`src/rtl/self_test_collector.sv`:
```
// ---------------------------------------------------------------------------
// self_test_collector
//   Collects self-test frames that chained chips (layers) report after a
//   start pulse. Each accepted frame records a chip's power code in a
//   16-entry table; collection ends on an idle timeout or when chip 15 is
//   recorded.
//
// Ports
//   div_8_clk   in   clock, rising edge
//   rst_n       in   asynchronous active-low reset
//   start       in   one-cycle pulse, (re)starts a collection from any state
//   frame_valid in   data_in carries a frame this cycle
//   data_in     in   {tag 4'hA, power, chip_id, next_id, 16'hBEEF}
//   rd_addr     in   table read address (chip_id)
//   busy        out  collecting
//   done        out  collection finished, results held
//   layer_count out  distinct chips recorded
//   seq_err     out  sticky: well-formed frame arrived out of order
//   bad_cnt     out  saturating count of malformed frames
//   pwr_sat     out  sticky: a recorded power code was 4'hF
//   rd_power    out  registered table[rd_addr] power
//   rd_present  out  registered table[rd_addr] present bit
// ---------------------------------------------------------------------------
module self_test_collector #(
    parameter int IDLE_TIMEOUT = 63
) (
    input  logic        div_8_clk,
    input  logic        rst_n,
    input  logic        start,
    input  logic        frame_valid,
    input  logic [31:0] data_in,
    input  logic [3:0]  rd_addr,
    output logic        busy,
    output logic        done,
    output logic [4:0]  layer_count,
    output logic        seq_err,
    output logic [7:0]  bad_cnt,
    output logic        pwr_sat,
    output logic [3:0]  rd_power,
    output logic        rd_present
);

    localparam logic [1:0] S_IDLE    = 2'd0;
    localparam logic [1:0] S_COLLECT = 2'd1;
    localparam logic [1:0] S_DONE    = 2'd2;

    localparam logic [7:0] TIMEOUT = 8'(IDLE_TIMEOUT);

    logic [1:0]  state;
    logic [3:0]  power_tbl [16];
    logic [15:0] present;
    logic [3:0]  expected_id;
    logic [7:0]  timer;

    logic [3:0]  tag, power, chip_id, next_id;
    logic [15:0] marker;
    assign {tag, power, chip_id, next_id, marker} = data_in;

    logic well_formed, active, is_new, is_retx, malformed, tbl_we;
    logic timer_inc, timeout, full;

    assign well_formed = frame_valid && tag == 4'hA && marker == 16'hBEEF &&
                         chip_id != 4'd0 && next_id == chip_id + 4'd1;
    // start wins over any frame in the same cycle
    assign active      = state == S_COLLECT && !start;
    assign is_new      = active && well_formed && chip_id == expected_id;
    assign is_retx     = active && well_formed && chip_id == expected_id - 4'd1;
    assign malformed   = active && frame_valid && !well_formed;
    assign tbl_we      = is_new || is_retx;
    // Malformed frames freeze the timer; silence and out-of-order frames age it.
    assign timer_inc   = active && !tbl_we && !malformed;
    assign timeout     = timer_inc && (timer + 8'd1) == TIMEOUT;
    assign full        = is_new && chip_id == 4'hF;

    always_ff @(posedge div_8_clk or negedge rst_n) begin
        if (!rst_n) begin
            state <= S_IDLE;
        end else begin
            case (state)
                S_IDLE:    if (start) state <= S_COLLECT;
                S_COLLECT: if (start) state <= S_COLLECT;
                           else if (full || timeout) state <= S_DONE;
                S_DONE:    if (start) state <= S_COLLECT;
                default:   state <= S_IDLE;
            endcase
        end
    end

    always_ff @(posedge div_8_clk or negedge rst_n) begin
        if (!rst_n) begin
            for (int i = 0; i < 16; i++) power_tbl[i] <= 4'd0;
            present     <= '0;
            expected_id <= 4'd1;
            timer       <= '0;
            layer_count <= '0;
            seq_err     <= 1'b0;
            bad_cnt     <= '0;
            pwr_sat     <= 1'b0;
            rd_power    <= '0;
            rd_present  <= 1'b0;
        end else begin
            // Sampled before this cycle's write lands: read-before-write.
            rd_power   <= power_tbl[rd_addr];
            rd_present <= present[rd_addr];

            if (start) begin
                present     <= '0;
                expected_id <= 4'd1;
                timer       <= '0;
                layer_count <= '0;
                seq_err     <= 1'b0;
                bad_cnt     <= '0;
                pwr_sat     <= 1'b0;
            end else if (state == S_COLLECT) begin
                if (tbl_we) begin
                    power_tbl[chip_id] <= power;
                    timer              <= '0;
                    if (power == 4'hF) pwr_sat <= 1'b1;
                end else if (timer_inc) begin
                    timer <= timer + 8'd1;
                end
                if (is_new) begin
                    present[chip_id] <= 1'b1;
                    layer_count      <= layer_count + 5'd1;
                    expected_id      <= expected_id + 4'd1;
                end
                if (active && well_formed && !tbl_we) seq_err <= 1'b1;
                if (malformed && bad_cnt != 8'hFF) bad_cnt <= bad_cnt + 8'd1;
            end
        end
    end

    assign busy = state == S_COLLECT;
    assign done = state == S_DONE;

endmodule

```
`config.mk`:
```
export PLATFORM = ihp-sg13g2
export DESIGN_NAME = self_test_collector
export DESIGN_NICKNAME = d
export VERILOG_FILES = /design/src/rtl/self_test_collector.sv
export SDC_FILE = /design/constraint.sdc
export NUM_CORES = 1
export LEC_CHECK = 0
export ABC_AREA = 0
export ABC_CLOCK_PERIOD_IN_PS = 1200
export BUFFER_PORTS_ARGS = -buffer_cell sg13g2_buf_1
export CORE_ASPECT_RATIO = 1.25
export CORE_MARGIN = 24
export CORE_UTILIZATION = 28
export CTS_CLUSTER_SIZE = 6
export DETAILED_ROUTE_END_ITERATION = 12
export PLACE_DENSITY = 0.46
export SLEW_MARGIN = 0
export SYNTH_ARGS = -nofsm -noshare
export SYNTH_HDL_FRONTEND = slang
export SYNTH_SLANG_ARGS = --single-unit
```
`constraint.sdc`:
```
create_clock -name div_8_clk -period 1.2 [get_ports div_8_clk]
set_input_delay 0.06 -clock div_8_clk [delete_from_list [all_inputs] [get_ports div_8_clk]]
set_output_delay 0.06 -clock div_8_clk [all_outputs]
set_load 0.02 [all_outputs]
```
==> results of run 1 <==
per-layer routing:
metal	GRT usage [%]	routed length [um]	part of all wire [%]
Metal2	14.0	13600	58
Metal3	7.47	9300	40
Metal4	0.0789	392	1.7
Metal5	0	0	0
registers in the layout, indices dropped and copies added (netlist names):
| register | count |
|---|---|
| power_tbl | 60 |
| present | 16 |
| bad_cnt | 8 |
| timer | 8 |
| layer_count | 5 |
| expected_id | 4 |
| rd_power | 4 |
| state | 2 |
| pwr_sat | 1 |
| rd_present | 1 |
| seq_err | 1 |
timing repair:
| action | CTS | global route |
|---|---|---|
| hold endpoints to repair | 0 | 0 |
| gates resized for setup | 25 | 21 |
| setup endpoints to repair | 97 | 101 |
| cloned | 0 | 0 |
| setup buffers | 26 | 9 |
| pin swaps | 46 | 18 |
logic make-up after synthesis:
group / synth area share, %
compound gates: 5.69
xor+xnor: 0.916
buf+inv: 8.11
flops: 48.6
mux: 21.1
simple gates: 15.6
cells in the final DEF (no fill, tap or decap), drive strengths merged, types with 20 or more instances in the layout:
| master | n |
|---|---|
| a21oi | 44 |
| buf | 258 |
| dfrbpq | 110 |
| nand2 | 20 |
| nand3 | 44 |
| nor3 | 21 |
| mux2 | 85 |
| nor2 | 31 |
| inv | 34 |
| mux4 | 21 |
how the worst min path moves through the flow:
| stage | from | to | cells past startpoint |
|---|---|---|---|
| after global placement | present[0]$_DFFE_PN0P_ | present[0]$_DFFE_PN0P_ | 1 |
| after CTS | data_in[24] | power_tbl[40]$_DFFE_PN0P_ | 2 |
| after global routing | data_in[26] | power_tbl[2]$_DFFE_PN0P_ | 2 |
| after floorplan | rst_n | bad_cnt[0]$_DFFE_PN0P_ | 0 |
| final | data_in[24] | power_tbl[40]$_DFFE_PN0P_ | 2 |
| after detailed placement | present[0]$_DFFE_PN0P_ | present[0]$_DFFE_PN0P_ | 1 |
power by group through the flow:
| stage | logic [mW] | registers (mW) | clock network (mW) |
|---|---|---|---|
| after floorplan | 0.245 | 5.02 | 0 |
| after global placement | 0.492 | 5.02 | 0 |
| after detailed placement | 0.501 | 5.02 | 0 |
| after CTS | 0.516 | 4.97 | 3.13 |
| after global routing | 0.562 | 4.97 | 3.25 |
| final | 0.518 | 4.97 | 3.06 |
per-stage QoR:
stage / utilization [%] / instance area (um^2) / worst slack [ns] / TNS [ns] / power (mW)
2_1_floorplan: - / 11100 / -0.101 / -5.29 / 5.27
4_1_cts: 35.0 / 13600 / -0.185 / -13.03 / 8.61
5_1_grt: 35.3 / 13800 / -0.265 / -19.80 / 8.78
6_report: 35.3 / 13800 / -0.147 / -10.26 / 8.55
3_3_place_gp: 32.3 / 12600 / -0.327 / -30.62 / 5.51
3_5_place_dp: 32.3 / 12600 / -0.385 / -34.69 / 5.52
layout make-up:
cell class                 count  area [um^2]  area share [%]
timing repair buffer         241         2490            18.1
inverter                      32          178            1.29
sequential                   110         5390            39.2
multi-input combinational    370         4930            35.8
clock buffer                  17          749            5.45
clock inverter                 2         10.9          0.0792
==> results.py, run 1 <==
metrics = {
    "run_status": {
        "status": "finished with violations",
        "violations": "fanout limit, setup timing",
    },
    "clock_network": {
        "cts_tree": "built",
        "cts.sink_count": 110,
        "insertion_delay_ns": 0.30,
        "path_clk_slew_ns": 0.03,
        "cts_buffers": 17,
        "cts_root_buffer": "buf_8",
        "clockBufferDepth": 2,
        "h-tree-depth": 4,
        "postCtsHoldBufs": 0,
    },
    "critical_path": {
        "required_ns": 1.39,
        "crit_start": "expected_id[2]$_DFFE_PN0P_",
        "critPathBufInv": 4,
        "cpLargestDelayFamily": "simple AND/OR/NAND/NOR gates",
        "critPathLaunchType": "flop",
        "endpoint": "state[0]$_DFFE_PN0P_",
        "cp_common_cell": "buf_2",
        "r2r_end": "state[0]$_DFFE_PN0P_",
        "end_kind": "flop",
        "path_class": "reg -> reg",
        "max_stage_delay_ns": 0.20,
        "r2r-start": "expected_id[2]$_DFFE_PN0P_",
        "cp_max_fo": 4,
        "worstPathCellList": "xnor2_1, nand3_1, buf_1, buf_2, nor3_2, buf_2, buf_8, and2_2, a22oi_1, and2_1",
        "worstPathArrival_ns": 1.53,
        "worstSetupPathDepth": 10,
        "slowest_stage": "dfrbpq_2",
        "rrSetupSlack_ns": -0.15,
        "r2r_cells": 10,
    },
    "routing": {
        "first_pass_iters": 4,
        "drt-total-wl_um": 23300,
        "vias": 4762,
        "drt.antenna.violating_nets": 0,
        "drc_errors": 0,
        "drt-wirelength-per-cell_um": 30.2,
        "drt-vias-per-instance": 6.17,
        "first_iter_violations": 268,
    },
    "power_and_ir_drop": {
        "p_leak_nw": 1660,
        "vdd_drop_max_mv": 6.48,
        "power_frac_clock_pct": 35.8,
        "p_seq_share_pct": 58.2,
        "combPwrFrac_pct": 6.1,
        "power_density_nw_per_um2": 622,
        "netSwitchingFraction_pct": 15.4,
        "p_int_mw": 7.23,
        "power_switching_mw": 1.32,
    },
    "flow_run": {
        "maxCapViolations": 0,
    },
    "global_routing": {
        "grt_pass1_wl_um": 36100,
        "grt_max_degree": 17,
        "antenna_found_initial": 0,
        "grt_overflow": 0,
        "grt_usage_pct": 5.20,
        "grt_pass1_vias": 5085,
    },
    "floorplanning": {
        "start_util_pct": 28.5,
        "die_h_um": 271,
        "tap_cells": 0,
        "die_x_um": 226,
        "core_area_um2": 38900,
        "io_pins": 62,
        "rows": 58,
        "design.die.area_um2": 61200,
    },
    "timing": {
        "clock_skew_ns": 0.00728,
        "tightest_slew_ns": 0.364,
        "hold_viol": 0,
        "maxSlewHeadroom_pct": 85.5,
        "fin_crit_ns": 1.35,
        "fmax_ghz": 0.742,
        "setup_viol": 96,
        "rsz0062_at_grt": "true",
        "min_period_over_period_pct": 112,
        "final-max-slew-violation-count": 0,
        "drv_fanout": 1,
        "setup_slack_ns": -0.147,
        "whs_ns": 0.0391,
    },
    "final_layout": {
        "num_antenna_cells": 0,
        "drive_above_1_share_pct": 16.1,
        "areaGrowthSynthToFinish_pct": 24.0,
        "fillers": 2489,
        "finalNetCount": 812,
        "instances_no_fill": 772,
    },
    "worst_hold_path": {
        "hold_class": "in -> reg",
    },
    "logic_synthesis": {
        "synth_area_leaders": "dfrbpq_1 49%, mux2_1 14%, mux4_1 7.2%",
        "ys_seq_elements": 110,
        "syn_avg_cell_area_um2": 19.4,
        "yosysTopAreaCell": "dfrbpq_1",
        "synth.net_count": 612,
        "yosys-top-cells-count": "110 x dfrbpq_1, 85 x mux2_1, 44 x nand3_1, 43 x a21oi_1",
        "ys_warn_count": 1,
        "synth_top_area_share_pct": 48.6,
        "syn-instance-count": 572,
        "yosysMostFrequentCell": "dfrbpq_1",
        "ys.flop_type": "dfrbpq_1",
        "yosysUniqueCellTypes": 34,
        "syn_area_um2": 11100,
        "seq_area_frac_synth_pct": 48.6,
    },
    "placed_design": {
        "routabilityCongestion": 0.484,
        "dp.cells": 738,
        "dp_hpwl_um": 18600,
        "io_buffers": 61,
    },
}
Power figures use the tool's default switching activity.
==> run 2, diff against run 1 <==
--- a/config.mk
+++ b/config.mk
@@ -13,7 +13,10 @@
 export CORE_UTILIZATION = 28
 export CTS_CLUSTER_SIZE = 6
 export DETAILED_ROUTE_END_ITERATION = 12
+export GPL_TIMING_DRIVEN = 0
 export PLACE_DENSITY = 0.46
+export REMOVE_ABC_BUFFERS = 1
+export SKIP_CTS_REPAIR_TIMING = 1
 export SLEW_MARGIN = 0
 export SYNTH_ARGS = -nofsm -noshare
 export SYNTH_HDL_FRONTEND = slang
==> run 2 against run 1 <==
Compared with the run above: the flow still finishes with violations (fanout limit, setup timing); sequential cell count unchanged; cell count fell by 8.8%; maximum frequency decreased by 6.8%; global-route usage is essentially flat; largest power group unchanged.
==> results.py, run 2 (synthesized netlist as in run 1, its figures left out) <==
metrics = {
    "run_status": {
        "status": "finished with violations",
        "violations": "fanout limit, setup timing",
    },
    "power_and_ir_drop": {
        "p_leak_nw": 1690,
        "p_total_mw": 8.49,
        "vdd_drop_max_mv": 12.9,
        "power_density_nw_per_um2": 642,
    },
    "timing": {
        "min_period_over_period_pct": 120,
        "fin_tns_setup_ns": -17.53,
        "clock_skew_ns": 0.00823,
        "hold_viol": 0,
        "setup_viol": 102,
        "final-max-slew-violation-count": 0,
        "fin_crit_ns": 1.44,
        "drv_fanout": 1,
        "rsz0062_at_grt": "true",
        "fmax_ghz": 0.692,
        "tightest_slew_ns": 0.421,
        "setup_slack_ns": -0.245,
        "maxSlewHeadroom_pct": 83.2,
    },
    "final_layout": {
        "instances_no_fill": 704,
        "fillers": 2502,
        "largest_register": "power_tbl",
        "utilization_pct": 34.0,
        "multiInputGateArea_um2": 4860,
        "drive_above_1_share_pct": 12.8,
        "seq_area_um2": 5390,
        "largest_reg_flops": 60,
        "most-common-layout-cells": "118 x buf_1, 108 x dfrbpq_1, 85 x mux2_1",
        "mostFrequentLayoutCell": "buf_1",
        "areaGrowthSynthToFinish_pct": 19.3,
        "num_antenna_cells": 0,
        "finalNetCount": 744,
        "reg_top3": "power_tbl (60), present (16)",
    },
    "critical_path": {
        "worstPathArrival_ns": 1.63,
        "path_class": "in -> reg",
        "r2r_end": "timer[6]$_DFFE_PN0P_",
        "endpoint": "power_tbl[36]$_DFFE_PN0P_",
        "crit_start": "data_in[22]",
        "required_ns": 1.38,
        "r2r-start": "expected_id[3]$_DFFE_PN0P_",
        "cp_max_fo": 8,
        "rrSetupSlack_ns": -0.21,
        "critPathLaunchType": "input pin",
        "r2r_cells": 10,
        "end_kind": "flop",
    },
    "floorplanning": {
        "tap_cells": 0,
        "design.die.area_um2": 61200,
        "die_h_um": 271,
        "core_area_um2": 38900,
        "start_util_pct": 28.5,
        "io_pins": 62,
        "rows": 58,
        "die_x_um": 226,
    },
    "clock_network": {
        "h-tree-depth": 4,
        "cts.sink_count": 110,
        "clockBufferDepth": 2,
        "cts_root_buffer": "buf_8",
        "cts_tree": "built",
        "path_clk_slew_ns": 0.03,
        "cts_buffers": 17,
        "insertion_delay_ns": 0.30,
    },
    "routing": {
        "vias": 4642,
        "first_iter_violations": 232,
        "drc_errors": 0,
        "metal2_length_um": 13200,
        "first_pass_iters": 4,
        "drt-total-wl_um": 24100,
        "drt-vias-per-instance": 6.59,
        "drt-wirelength-per-cell_um": 34.3,
        "wl_metal3_um": 10300,
        "drt.antenna.violating_nets": 0,
        "metal4WireLength_um": 616,
    },
    "global_routing": {
        "antenna_found_initial": 0,
        "grt_overflow": 0,
        "grt_pass1_vias": 4819,
        "grt_pass1_wl_um": 35700,
        "grt_max_degree": 17,
        "grt_usage_pct": 5.25,
    },
    "flow_run": {
        "maxCapViolations": 0,
    },
    "placed_design": {
        "pre_cts_ws_ns": -1.13,
        "routabilityCongestion": 0.500,
        "io_buffers": 61,
        "dp_hpwl_um": 18800,
        "dp.cells": 649,
    },
    "worst_hold_path": {
        "hold_class": "in -> reg",
        "worstHoldPathCells": 4,
    },
}
==> run 2: power by group <==
| group | switching [mW] | internal, mW | total, mW |
|---|---|---|---|
| Clock | 1.05 | 2.00 | 3.05 |
| Combinational | 0.248 | 0.221 | 0.468 |
| Sequential | 0.00890 | 4.97 | 4.97 |
==> run 2: worst max-delay path, stage by stage <==
cell and delay [ns]:
buf_16 0.06, buf_16 0.07, xnor2_1 0.11, mux2_1 0.20
or4_1 0.22, a221oi_1 0.18, buf_2 0.14, buf_4 0.12
buf_4 0.12, nand3_1 0.11, buf_4 0.12, mux2_1 0.13
==> run 2: worst min path at each step <==
stage / start / to / slack, ns
final: data_in[20] / present[8]$_DFFE_PN0P_ / 0.03
after global routing: data_in[25] / power_tbl[29]$_DFFE_PN0P_ / 0.02
after CTS: data_in[24] / power_tbl[20]$_DFFE_PN0P_ / -0.03
after detailed placement: present[0]$_DFFE_PN0P_ / present[0]$_DFFE_PN0P_ / 0.28
after global placement: present[0]$_DFFE_PN0P_ / present[0]$_DFFE_PN0P_ / 0.27
after floorplan: start / bad_cnt[7]$_DFFE_PN0P_ / 0.11
==> run 2: metal layers <==
layer / up-vias / GRT usage [%] / share of wire, %
Metal5: - / 0 / 0
Metal4: 0 / 0.0718 / 2.6
Metal3: 70 / 8.20 / 43
Metal2: 2190 / 13.3 / 55
Metal1: 2382 / - / -
==> run 2: per-stage QoR <==
stage	hold slack, ns	cell area [um^2]
2_1_floorplan	0.113	10400
3_3_place_gp	0.271	10800
3_5_place_dp	0.276	11400
4_1_cts	-0.0317	12100
5_1_grt	0.0178	13200
6_report	0.0328	13200
==> run 2: area by class of cell <==
class,instances,share of cell area [%]
sequential,110,40.8
multi-input combinational,370,36.7
timing repair buffer,173,15.4
clock buffer,17,5.66
inverter,32,1.36
clock inverter,2,0.0823
==> run 3, diff against run 2 <==
--- a/config.mk
+++ b/config.mk
@@ -16,7 +16,6 @@
 export GPL_TIMING_DRIVEN = 0
 export PLACE_DENSITY = 0.46
 export REMOVE_ABC_BUFFERS = 1
-export SKIP_CTS_REPAIR_TIMING = 1
 export SLEW_MARGIN = 0
 export SYNTH_ARGS = -nofsm -noshare
 export SYNTH_HDL_FRONTEND = slang
==> run 3 against run 2 <==
Compared with the run above: power hardly changed; worst hold slack worse by 0.023 ns; first-iteration DRC count is 2.2% higher; count of clock-buffer cells in the layout stayed put; setup slack better by 0.086 ns; critical endpoint is now power_tbl[47]$_DFFE_PN0P_; clock skew is 0.0020 ns higher; wire length is 1.7% higher; cell count is 2.7% higher; combinational power hardly changed; non-clock buffer count is 19 higher; maximum frequency is 6.3% higher; the flow still finishes with violations (fanout limit, setup timing).
==> results.py, run 3 (synthesized netlist as in run 1, its figures left out) <==
metrics = {
    "run_status": {
        "violations": "fanout limit, setup timing",
        "status": "finished with violations",
    },
    "placed_design": {
        "io_buffers": 61,
        "pre_cts_ws_ns": -1.13,
        "routabilityCongestion": 0.500,
        "placed_cell_area_um2": 11400,
        "dp_hpwl_um": 18800,
    },
    "critical_path": {
        "r2r-start": "expected_id[2]$_DFFE_PN0P_",
        "r2r_cells": 10,
        "cp_max_fo": 7,
        "worstPathArrival_ns": 1.55,
        "crit_start": "expected_id[2]$_DFFE_PN0P_",
        "end_kind": "flop",
        "path_class": "reg -> reg",
        "required_ns": 1.39,
        "critPathLaunchType": "flop",
    },
    "worst_hold_path": {
        "worstHoldPathCells": 2,
        "hold_class": "in -> reg",
        "hp-start": "data_in[25]",
    },
    "final_layout": {
        "mostFrequentLayoutCell": "buf_1",
        "seq_area_um2": 5400,
        "fillers": 2487,
        "reg_top3": "power_tbl (60), present (16)",
        "most-common-layout-cells": "131 x buf_1, 104 x dfrbpq_1, 85 x mux2_1",
        "largest_register": "power_tbl",
        "areaGrowthSynthToFinish_pct": 21.0,
        "multiInputGateArea_um2": 4900,
        "fin_area_um2": 13400,
        "utilization_pct": 34.5,
        "largest_reg_flops": 60,
        "num_antenna_cells": 0,
        "drive_above_1_share_pct": 14.5,
        "finalNetCount": 763,
    },
    "timing": {
        "setup_slack_ns": -0.159,
        "hold_viol": 0,
        "fin_crit_ns": 1.36,
        "min_period_over_period_pct": 113,
        "maxSlewHeadroom_pct": 83.3,
        "tightest_slew_ns": 0.419,
        "clock_skew_ns": 0.0102,
        "setup_viol": 81,
        "fmax_ghz": 0.736,
        "rsz0062_at_grt": "true",
        "final-max-slew-violation-count": 0,
        "drv_fanout": 1,
        "whs_ns": 0.0102,
    },
    "floorplanning": {
        "design.die.area_um2": 61200,
        "rows": 58,
        "io_pins": 62,
        "start_util_pct": 28.5,
        "core_area_um2": 38900,
        "tap_cells": 0,
        "die_x_um": 226,
        "die_h_um": 271,
    },
    "global_routing": {
        "metal4_usage_pct": 0.0718,
        "grt_usage_pct": 5.40,
        "use_metal3_pct": 8.32,
        "antenna_found_initial": 0,
        "busiest_layer": "Metal2",
        "grt_pass1_wl_um": 37100,
        "metal2_usage_pct": 13.8,
        "grt_overflow": 0,
        "grt_pass1_vias": 5046,
        "grt_max_degree": 17,
    },
    "clock_network": {
        "cts_root_buffer": "buf_8",
        "clockBufferDepth": 2,
        "cts.sink_count": 110,
        "cts_tree": "built",
        "h-tree-depth": 4,
        "path_clk_slew_ns": 0.03,
        "cts_buffers": 17,
        "insertion_delay_ns": 0.30,
    },
    "power_and_ir_drop": {
        "power_density_nw_per_um2": 633,
        "p_total_mw": 8.49,
        "p_leak_nw": 1680,
        "vdd_drop_max_mv": 8.44,
    },
    "routing": {
        "vias": 4708,
        "first_pass_iters": 4,
        "drt-wirelength-per-cell_um": 33.9,
        "drt-total-wl_um": 24500,
        "drt-vias-per-instance": 6.51,
        "drc_errors": 0,
        "drt.antenna.violating_nets": 0,
        "first_iter_violations": 237,
    },
    "flow_run": {
        "maxCapViolations": 0,
    },
}
==> run 3: layer usage <==
layer   share of wire [%]  wire length, um
Metal4                3.3              818
Metal2                 54            13300
Metal3                 43            10400
Metal5                  0                0
==> run 3: critical path, stage by stage (launching register included) <==
cell and delay (ns):
dfrbpq_2 0.19, buf_2 0.08, inv_1 0.05, a21oi_1 0.08
or4_1 0.23, a21oi_2 0.09, buf_2 0.11, buf_8 0.09
nand3_1 0.08, buf_4 0.12, mux2_1 0.13
==> run 3: through the flow <==
step | TNS [ns] | instances
2_1_floorplan | -127.47 | 512
6_report | -9.00 | 723
3_5_place_dp | -103.39 | 649
4_1_cts | -7.82 | 720
5_1_grt | -16.25 | 723
3_3_place_gp | -470.23 | 573
==> run 3: layout make-up <==
cell class,instances,area share [%]
inverter,32,1.32
multi-input combinational,370,36.5
timing repair buffer,192,16.3
sequential,110,40.2
clock inverter,2,0.0811
clock buffer,17,5.58
==> run 3: where the power goes <==
group          internal [mW]  total [mW]  switching (mW)
clock                   2.00        3.05            1.05
sequential              4.97        4.98         0.00927
combinational          0.215       0.465           0.250
==> run 3: what timing repair did <==
action | in CTS | in global routing
endpoints found under the setup margin | 104 | 104
setup buffers | 53 | 8
hold endpoints to repair | 1 | 0
pin swaps | 47 | 20
gates resized for setup | 100 | 24
hold buffers | 1 | 0
==> run 3: worst paths after layout <==
kind                                             end  slack, ns
hold / removal             power_tbl[29]$_DFFE_PN0P_       0.01
hold reg to reg               present[0]$_DFFE_PN0P_       0.29
min in group asynchronous     present[1]$_DFFE_PN0P_       0.31
setup / recovery           power_tbl[47]$_DFFE_PN0P_      -0.16
setup reg to reg           power_tbl[47]$_DFFE_PN0P_      -0.16
max in group asynchronous  power_tbl[35]$_DFFE_PN0P_       0.11
